### config.mk
export PLATFORM = ihp-sg13g2
export DESIGN_NAME = reorder_buffer_flat
export DESIGN_NICKNAME = d
export VERILOG_FILES = /design/src/rtl/reorder_buffer_pkg.sv /design/src/rtl/reorder_buffer_if.sv /design/src/rtl/reorder_buffer_commit_sel.sv /design/src/rtl/reorder_buffer.sv /design/src/flat_wrapper.sv
export SDC_FILE = /design/constraint.sdc
export NUM_CORES = 2
export LEC_CHECK = 0
export ABC_AREA = 0
export ABC_CLOCK_PERIOD_IN_PS = 2940
export BUFFER_PORTS_ARGS = -buffer_cell sg13g2_buf_2
export CORE_MARGIN = 20
export CORE_UTILIZATION = 45
export DETAILED_ROUTE_END_ITERATION = 16
export GPL_ROUTABILITY_DRIVEN = 1
export GPL_TIMING_DRIVEN = 1
export PLACE_DENSITY_LB_ADDON = 0.3
export SLEW_MARGIN = 20
export SYNTH_ARGS = -nofsm -noshare
export SYNTH_HDL_FRONTEND = slang
export SYNTH_SLANG_ARGS = --single-unit
export TNS_END_PERCENT = 5
### constraint.sdc
create_clock -name clk -period 2.94 [get_ports clk]
set_input_delay 0 -clock clk [delete_from_list [all_inputs] [get_ports clk]]
set_output_delay 0 -clock clk [all_outputs]
set_load 0.05 [all_outputs]
### src/rtl/reorder_buffer_pkg.sv
// Shared ROB sizing, index types and the per-lane dispatch bundle.
// ROB_EXC_EN selects exception storage and the flush path.
package reorder_buffer_pkg;

   localparam int DISP_WIDTH   = 2;
   localparam int COMMIT_WIDTH = 2;
   localparam int CMPL_PORTS   = 2;
   localparam int ROB_DEPTH    = 32;
   localparam int AREG_W       = 5;
   localparam int PREG_W       = 7;
   localparam int PC_W         = 32;
   localparam int ROB_IDX_W    = $clog2(ROB_DEPTH);

   typedef logic [ROB_IDX_W-1:0] rob_idx_t;
   typedef logic [ROB_IDX_W:0]   rob_ptr_t;

   typedef struct packed {
      logic [AREG_W-1:0] dst_reg;
      logic [PREG_W-1:0] dst_preg;
      logic [PREG_W-1:0] old_preg;
      logic [PC_W-1:0]   pc;
   } rob_entry_t;

endpackage

### src/rtl/reorder_buffer_if.sv
// Dispatch/completion/retire bundle between the pipeline and the ROB.
// master = pipeline side, slave = reorder_buffer.
interface reorder_buffer_if;
   import reorder_buffer_pkg::*;

   logic [DISP_WIDTH-1:0]               alloc_valid;
   rob_entry_t [DISP_WIDTH-1:0]         alloc_entry;
   logic                                alloc_ready;
   rob_idx_t [DISP_WIDTH-1:0]           alloc_idx;
   logic [CMPL_PORTS-1:0]               cmpl_valid;
   rob_idx_t [CMPL_PORTS-1:0]           cmpl_idx;
   logic [CMPL_PORTS-1:0]               cmpl_exc;
   logic [COMMIT_WIDTH-1:0]             commit_valid;
   logic [COMMIT_WIDTH-1:0][AREG_W-1:0] commit_areg;
   logic [COMMIT_WIDTH-1:0][PREG_W-1:0] commit_preg;
   logic [COMMIT_WIDTH-1:0][PREG_W-1:0] commit_old_preg;
   logic                                flush_valid;
   logic [PC_W-1:0]                     flush_pc;

   modport master (
      output alloc_valid, alloc_entry,
      output cmpl_valid, cmpl_idx, cmpl_exc,
      input  alloc_ready, alloc_idx,
      input  commit_valid, commit_areg,
      input  commit_preg, commit_old_preg,
      input  flush_valid, flush_pc
   );

   modport slave (
      input  alloc_valid, alloc_entry,
      input  cmpl_valid, cmpl_idx, cmpl_exc,
      output alloc_ready, alloc_idx,
      output commit_valid, commit_areg,
      output commit_preg, commit_old_preg,
      output flush_valid, flush_pc
   );

endinterface

### src/rtl/reorder_buffer_commit_sel.sv
// Picks the in-order retire prefix of the head window and flags
// a head exception.
module reorder_buffer_commit_sel
   import reorder_buffer_pkg::*;
(
   input  logic [COMMIT_WIDTH-1:0] win_valid,
   input  logic [COMMIT_WIDTH-1:0] win_done,
   input  logic [COMMIT_WIDTH-1:0] win_exc,
   output logic [COMMIT_WIDTH-1:0] commit_valid,
   output rob_ptr_t                commit_cnt,
   output logic                    flush
);

   logic run;

   always_comb begin
      run          = 1'b1;
      commit_valid = '0;
      commit_cnt   = '0;
      for (int k = 0; k < COMMIT_WIDTH; k++) begin
         run = run & win_valid[k] & win_done[k] & ~win_exc[k];
         commit_valid[k] = run;
         commit_cnt = commit_cnt + rob_ptr_t'(run);
      end
   end

   assign flush = win_valid[0] & win_done[0] & win_exc[0];

endmodule

### src/rtl/reorder_buffer.sv
// Circular ROB: in-order allocate, out-of-order complete, in-order retire.
// Define ROB_EXC_EN to store exceptions and flush on an excepting head.
module reorder_buffer
   import reorder_buffer_pkg::*;
(
   input  logic            clk,
   input  logic            rst,
   reorder_buffer_if.slave bus
);

   rob_ptr_t             head_q, tail_q, count_q;
   logic [ROB_DEPTH-1:0] valid_q, done_q;
   logic [AREG_W-1:0]    areg_q [ROB_DEPTH];
   logic [PREG_W-1:0]    preg_q [ROB_DEPTH];
   logic [PREG_W-1:0]    old_q  [ROB_DEPTH];

   logic [COMMIT_WIDTH-1:0] win_valid, win_done, win_exc;
   logic [COMMIT_WIDTH-1:0] commit_valid;
   rob_idx_t                win_idx [COMMIT_WIDTH];
   rob_idx_t                head_idx;
   rob_ptr_t                n_commit, n_alloc, n_acc, free_cnt;
   logic                    flush, accept;

`ifdef ROB_EXC_EN
   logic [ROB_DEPTH-1:0] exc_q;
   logic [PC_W-1:0]      pc_q [ROB_DEPTH];
`else
   logic unused_in;
   always_comb begin
      unused_in = ^bus.cmpl_exc;
      for (int l = 0; l < DISP_WIDTH; l++)
         unused_in = unused_in ^ (^bus.alloc_entry[l].pc);
   end
`endif

   assign head_idx = head_q[ROB_IDX_W-1:0];

   always_comb begin
      for (int k = 0; k < COMMIT_WIDTH; k++) begin
         win_idx[k]   = head_idx + rob_idx_t'(k);
         win_valid[k] = valid_q[win_idx[k]];
         win_done[k]  = done_q[win_idx[k]];
`ifdef ROB_EXC_EN
         win_exc[k]   = exc_q[win_idx[k]];
`else
         win_exc[k]   = 1'b0;
`endif
      end
   end

   reorder_buffer_commit_sel u_sel (
      .win_valid    (win_valid),
      .win_done     (win_done),
      .win_exc      (win_exc),
      .commit_valid (commit_valid),
      .commit_cnt   (n_commit),
      .flush        (flush)
   );

   // Readiness ignores same-cycle retirement to keep it off the commit path.
   assign free_cnt        = rob_ptr_t'(ROB_DEPTH) - count_q;
   assign bus.alloc_ready = (free_cnt >= rob_ptr_t'(DISP_WIDTH)) && !flush;
   assign accept          = bus.alloc_ready;
   assign n_acc           = accept ? n_alloc : '0;

   always_comb begin
      n_alloc = '0;
      for (int l = 0; l < DISP_WIDTH; l++) begin
         bus.alloc_idx[l] = tail_q[ROB_IDX_W-1:0]
                          + n_alloc[ROB_IDX_W-1:0];
         n_alloc = n_alloc + rob_ptr_t'(bus.alloc_valid[l]);
      end
   end

   always_comb begin
      for (int k = 0; k < COMMIT_WIDTH; k++) begin
         bus.commit_areg[k]     = areg_q[win_idx[k]];
         bus.commit_preg[k]     = preg_q[win_idx[k]];
         bus.commit_old_preg[k] = old_q[win_idx[k]];
      end
   end

   assign bus.commit_valid = commit_valid;
   assign bus.flush_valid  = flush;
`ifdef ROB_EXC_EN
   assign bus.flush_pc = pc_q[head_idx];
`else
   assign bus.flush_pc = '0;
`endif

   always_ff @(posedge clk or negedge rst) begin
      if (!rst) begin
         head_q  <= '0;
         tail_q  <= '0;
         count_q <= '0;
         valid_q <= '0;
         done_q  <= '0;
      end else if (flush) begin
         head_q  <= '0;
         tail_q  <= '0;
         count_q <= '0;
         valid_q <= '0;
         done_q  <= '0;
      end else begin
         for (int p = 0; p < CMPL_PORTS; p++)
            if (bus.cmpl_valid[p] && valid_q[bus.cmpl_idx[p]])
               done_q[bus.cmpl_idx[p]] <= 1'b1;
         for (int k = 0; k < COMMIT_WIDTH; k++)
            if (commit_valid[k]) begin
               valid_q[win_idx[k]] <= 1'b0;
               done_q[win_idx[k]]  <= 1'b0;
            end
         for (int l = 0; l < DISP_WIDTH; l++)
            if (accept && bus.alloc_valid[l]) begin
               valid_q[bus.alloc_idx[l]] <= 1'b1;
               done_q[bus.alloc_idx[l]]  <= 1'b0;
            end
         head_q  <= head_q + n_commit;
         tail_q  <= tail_q + n_acc;
         count_q <= count_q + n_acc - n_commit;
      end
   end

   always_ff @(posedge clk or negedge rst) begin
      if (!rst) begin
         areg_q <= '{default: '0};
         preg_q <= '{default: '0};
         old_q  <= '{default: '0};
      end else begin
         for (int l = 0; l < DISP_WIDTH; l++)
            if (accept && bus.alloc_valid[l]) begin
               areg_q[bus.alloc_idx[l]] <= bus.alloc_entry[l].dst_reg;
               preg_q[bus.alloc_idx[l]] <= bus.alloc_entry[l].dst_preg;
               old_q[bus.alloc_idx[l]]  <= bus.alloc_entry[l].old_preg;
            end
      end
   end

`ifdef ROB_EXC_EN
   always_ff @(posedge clk or negedge rst) begin
      if (!rst) begin
         exc_q <= '0;
         pc_q  <= '{default: '0};
      end else if (flush) begin
         exc_q <= '0;
      end else begin
         for (int p = 0; p < CMPL_PORTS; p++)
            if (bus.cmpl_valid[p] && valid_q[bus.cmpl_idx[p]])
               exc_q[bus.cmpl_idx[p]] <= bus.cmpl_exc[p];
         for (int l = 0; l < DISP_WIDTH; l++)
            if (accept && bus.alloc_valid[l]) begin
               exc_q[bus.alloc_idx[l]] <= 1'b0;
               pc_q[bus.alloc_idx[l]]  <= bus.alloc_entry[l].pc;
            end
      end
   end
`endif

   for (genvar p = 0; p < CMPL_PORTS; p++) begin : g_cmpl_chk
      a_cmpl_live: assert property (@(posedge clk) disable iff (!rst)
         bus.cmpl_valid[p] |-> valid_q[bus.cmpl_idx[p]]);
      for (genvar q = p + 1; q < CMPL_PORTS; q++) begin : g_pair
         a_cmpl_uniq: assert property (@(posedge clk) disable iff (!rst)
            !(bus.cmpl_valid[p] && bus.cmpl_valid[q]
              && bus.cmpl_idx[p] == bus.cmpl_idx[q]));
      end
   end

endmodule

### src/flat_wrapper.sv
// flat-port wrapper written by rule: the top's interface ports become plain ports
module reorder_buffer_flat import reorder_buffer_pkg::*;
  (clk, rst, bus_alloc_valid, bus_alloc_entry, bus_cmpl_valid, bus_cmpl_idx, bus_cmpl_exc, bus_alloc_ready, bus_alloc_idx, bus_commit_valid, bus_commit_areg, bus_commit_preg, bus_commit_old_preg, bus_flush_valid, bus_flush_pc);
  reorder_buffer_if bus_i ();
  input  logic clk;
  input  logic rst;
  input wire logic [$bits(bus_i.alloc_valid)-1:0] bus_alloc_valid;
  input wire logic [$bits(bus_i.alloc_entry)-1:0] bus_alloc_entry;
  input wire logic [$bits(bus_i.cmpl_valid)-1:0] bus_cmpl_valid;
  input wire logic [$bits(bus_i.cmpl_idx)-1:0] bus_cmpl_idx;
  input wire logic [$bits(bus_i.cmpl_exc)-1:0] bus_cmpl_exc;
  output wire logic [$bits(bus_i.alloc_ready)-1:0] bus_alloc_ready;
  output wire logic [$bits(bus_i.alloc_idx)-1:0] bus_alloc_idx;
  output wire logic [$bits(bus_i.commit_valid)-1:0] bus_commit_valid;
  output wire logic [$bits(bus_i.commit_areg)-1:0] bus_commit_areg;
  output wire logic [$bits(bus_i.commit_preg)-1:0] bus_commit_preg;
  output wire logic [$bits(bus_i.commit_old_preg)-1:0] bus_commit_old_preg;
  output wire logic [$bits(bus_i.flush_valid)-1:0] bus_flush_valid;
  output wire logic [$bits(bus_i.flush_pc)-1:0] bus_flush_pc;
  assign bus_i.alloc_valid = bus_alloc_valid;
  assign bus_i.alloc_entry = bus_alloc_entry;
  assign bus_i.cmpl_valid = bus_cmpl_valid;
  assign bus_i.cmpl_idx = bus_cmpl_idx;
  assign bus_i.cmpl_exc = bus_cmpl_exc;
  assign bus_alloc_ready = bus_i.alloc_ready;
  assign bus_alloc_idx = bus_i.alloc_idx;
  assign bus_commit_valid = bus_i.commit_valid;
  assign bus_commit_areg = bus_i.commit_areg;
  assign bus_commit_preg = bus_i.commit_preg;
  assign bus_commit_old_preg = bus_i.commit_old_preg;
  assign bus_flush_valid = bus_i.flush_valid;
  assign bus_flush_pc = bus_i.flush_pc;
  reorder_buffer u_core (.clk(clk), .rst(rst), .bus(bus_i));
endmodule
==> summary.txt <==
Run status
  – Status: finished with violations
  – Failing checks: max-fanout violations

Yosys
  – Top FF cell, synth: dfrbpq_1
  – Seq/Total Area, Yosys: 42.8%
  – Flops & latches, synth: 688
  – Mapped Area: 78700 µm²
  – Mapped Cells: 4489
  – Post-synth cell types: 37
  – Syn avg cell area: 17.5 µm²
  – Synthesis Warnings: 1

Critical path
  – Setup crit end kind: primary output
  – CP Launch Type: register
  – Crit path max fanout: 8
  – CP Class: reg -> out
  – WP data required: 2940 ps
  – WP data arrival: 2790 ps

Die
  – Die Wd: 458 µm
  – Initial core utilization: 45.7%
  – Die H: 458 µm
  – Row count: 109
  – I/O Pins: 204
  – Die area: 210000 µm²
  – Number of well taps: 0
  – Placeable Area: 172000 µm²

Finish
  – NumNets Final: 5061
  – Number of inserted diodes: 0
  – # fillers: 9557
  – Commonest non-fill, non-tap cell in the layout: buf_1
  – Fin util: 50.1%
  – P&R area growth vs syn: 9.64%
  – Fraction of layout cells with a size suffix above 1: 7.31%
  – Most frequent cells in the layout: 693 x buf_1, 688 x dfrbpq_1, 556 x nand2_1, 433 x a22oi_1, 394 x o21ai_1

GRT
  – First-pass GRT wire length: 345000 µm
  – Initial antenna violation count: 3
  – GRT Util Overall: 15.0%
  – Pin count of the biggest net entering global routing: 17
  – Number of global-route vias before repair: 38464
  – Total gr overflow: 0

Power and ir drop
  – Max VDD drop: 34200 µV
  – PwrDens: 603 nW/µm²
  – Leak: 5900 nW

Timing
  – Worst slew margin: 68.6%
  – Worst Tran Pin Value: 787 ps
  – Slew Viols, Final: 0
  – Worst Skew: 17.3 ps
  – TNS Setup: 0 ps
  – Post-layout min period: 2790 ps
  – Tcrit/Tclk final: 94.8%
  – Min Hold Slack: 72.5 ps
  – Fmax: 0.359 GHz
  – Final setup vio count: 0
  – Unrepaired setup endpoints after global routing: yes
  – Max-fanout violation count: 1
  – Final Hold Vio Count: 0

Routing
  – DRC: 0
  – WL final: 251000 µm
  – Antenna viol nets, final: 0
  – Number of DRC markers in iteration 0: 3663
  – Vias: 40017
  – Routed WL per cell: 50.8 µm
  – Initial DRT Pass Iterations: 5
  – Vias/cell: 8.09

Clocking
  – Worst-Skew Late Latency: 370 ps
  – H-tree Lvls: 4
  – Num CTS Buffers: 103
  – TritonCTS Sinks: 688
  – CTS root buf: buf_16
  – CTS tree: built
  – CTS max path bufs: 3
  – Worst-path clk slew: 30 ps

Placement
  – Post-DP HPWL: 193000 µm
  – GPL Wtd Cong: 0.580
  – PortBufs: 104

Flow run
  – Max cap viols: 0

Min path
  – Hold WC Path Type: in -> reg
-- state kept, by name (all words and copies together), names as in the netlist --
name and flops:
u_core.old_q 224, u_core.preg_q 224, u_core.areg_q 160, u_core.done_q 32
u_core.valid_q 32, u_core.count_q 6, u_core.head_q 5, u_core.tail_q 5
-- stage by stage --
step / area, µm² / setup slack [ps] / power [mW] / cells
finish: 86300 / 152 / 52.0 / 4949
global route: 86300 / -48.4 / 53.6 / 4949
detailed placement: 80200 / 243 / 42.6 / 4782
CTS: 86200 / -12.3 / 51.3 / 4946
global placement: 80200 / 241 / 42.3 / 4782
floorplan: 78900 / 854 / 36.3 / 4521
-- layout make-up --
type / instances / area [µm²] / area share [%]
repair buffers: 973 / 8040 / 9.32
inverters: 258 / 1410 / 1.63
multi-input cells: 2884 / 37800 / 43.8
flip-flops and latches: 688 / 33700 / 39.1
tie cells: 33 / 240 / 0.278
clock buffers: 113 / 5130 / 5.94
-- where the power goes --
part,total [mW],internal (mW),switching [mW]
Clock,8.64,5.58,3.06
Combinational,22.2,10.1,12.1
Sequential,21.1,18.7,2.40
Total,52.0,34.4,17.6
-- kinds of logic (layout without fill, tap and decap cells) --
group	count (synthesis)	after routing	share of synthesized area (%)
xor gates and xnor gates	26	26	0.480
buffers and inverters	916	1344	9.20
and+or+nand+nor	1205	1205	12.2
AOI/OAI and AO/OA	1159	1159	15.2
muxes	494	494	20.1
DFF	688	688	42.8
other	1	33	0.00923
-- worst max-delay path: stages, from the launching register on --
cell and delay [ps]:
dfrbpq_1 230, buf_1 260, buf_1 240, buf_2 220, buf_2 200, buf_1 240
mux4_1 300, mux4_1 240, nor2_1 100, a221oi_1 60, buf_1 170, buf_2 170
-- path summary, 6_finish.rpt --
| kind | to | slack (ps) | startpoint | depth (start not counted) |
|---|---|---|---|---|
| min in group asynchronous | u_core.preg_q[174] | 120 | rst | 2 |
| worst max register to register | u_core.areg_q[111] | 180 | u_core.tail_q[0] | 8 |
| worst max-delay path | bus_commit_old_preg[12] | 150 | u_core.head_q[1] | 11 |
| worst min-delay path | u_core.tail_q[0] | 70 | bus_alloc_valid[0] | 4 |
| worst min register to register | u_core.preg_q[56] | 290 | u_core.preg_q[56] | 2 |
| max in group asynchronous | u_core.old_q[86] | 1770 | rst | 6 |
-- layer usage --
metal	up-vias	wire length [µm]	share of wire, %	GRT usage [%]
Metal1	17791	-	-	-
Metal2	19433	101000	40	31.2
Metal3	2587	124000	49	27.0
Metal4	206	23800	9.5	1.87
Metal5	-	2650	1.1	0.343
-- synth_stat cells (4+ instances only) --
| cell | count | area, µm² |
|---|---|---|
| buf_4 | 38 | 552 |
| and4_1 | 4 | 58.1 |
| and3_1 | 9 | 114 |
| nand2b_1 | 48 | 435 |
| mux4_1 | 344 | 13100 |
| mux2_1 | 150 | 2720 |
| nor2b_1 | 89 | 807 |
| xnor2_1 | 24 | 348 |
| nand2_1 | 556 | 4040 |
| or3_1 | 4 | 50.8 |
| nand2_2 | 4 | 43.5 |
| nand3b_1 | 9 | 114 |
| and2_1 | 58 | 526 |
| a21oi_2 | 5 | 72.6 |
| or2_1 | 34 | 308 |
| nor3_1 | 35 | 318 |
| inv_1 | 255 | 1390 |
| o21ai_1 | 394 | 3570 |
| buf_2 | 185 | 1680 |
| buf_8 | 20 | 472 |
| nor2_1 | 286 | 2080 |
| buf_1 | 412 | 2990 |
| a21o_1 | 16 | 203 |
| nand4_1 | 10 | 109 |
| a22oi_1 | 433 | 4700 |
| nand3_1 | 32 | 290 |
| nor4_1 | 21 | 229 |
| a221oi_1 | 102 | 1480 |
| a21oi_1 | 209 | 1900 |
| dfrbpq_1 | 688 | 33700 |
-- what timing repair did --
item,4_1_cts,5_1_grt
setup buffers,0,3
gates resized for setup,10,18
setup endpoints to repair,7,19
hold buffers,51,0
pin swaps,0,1
hold endpoints to repair,244,0
Power figures use the tool's default switching activity.
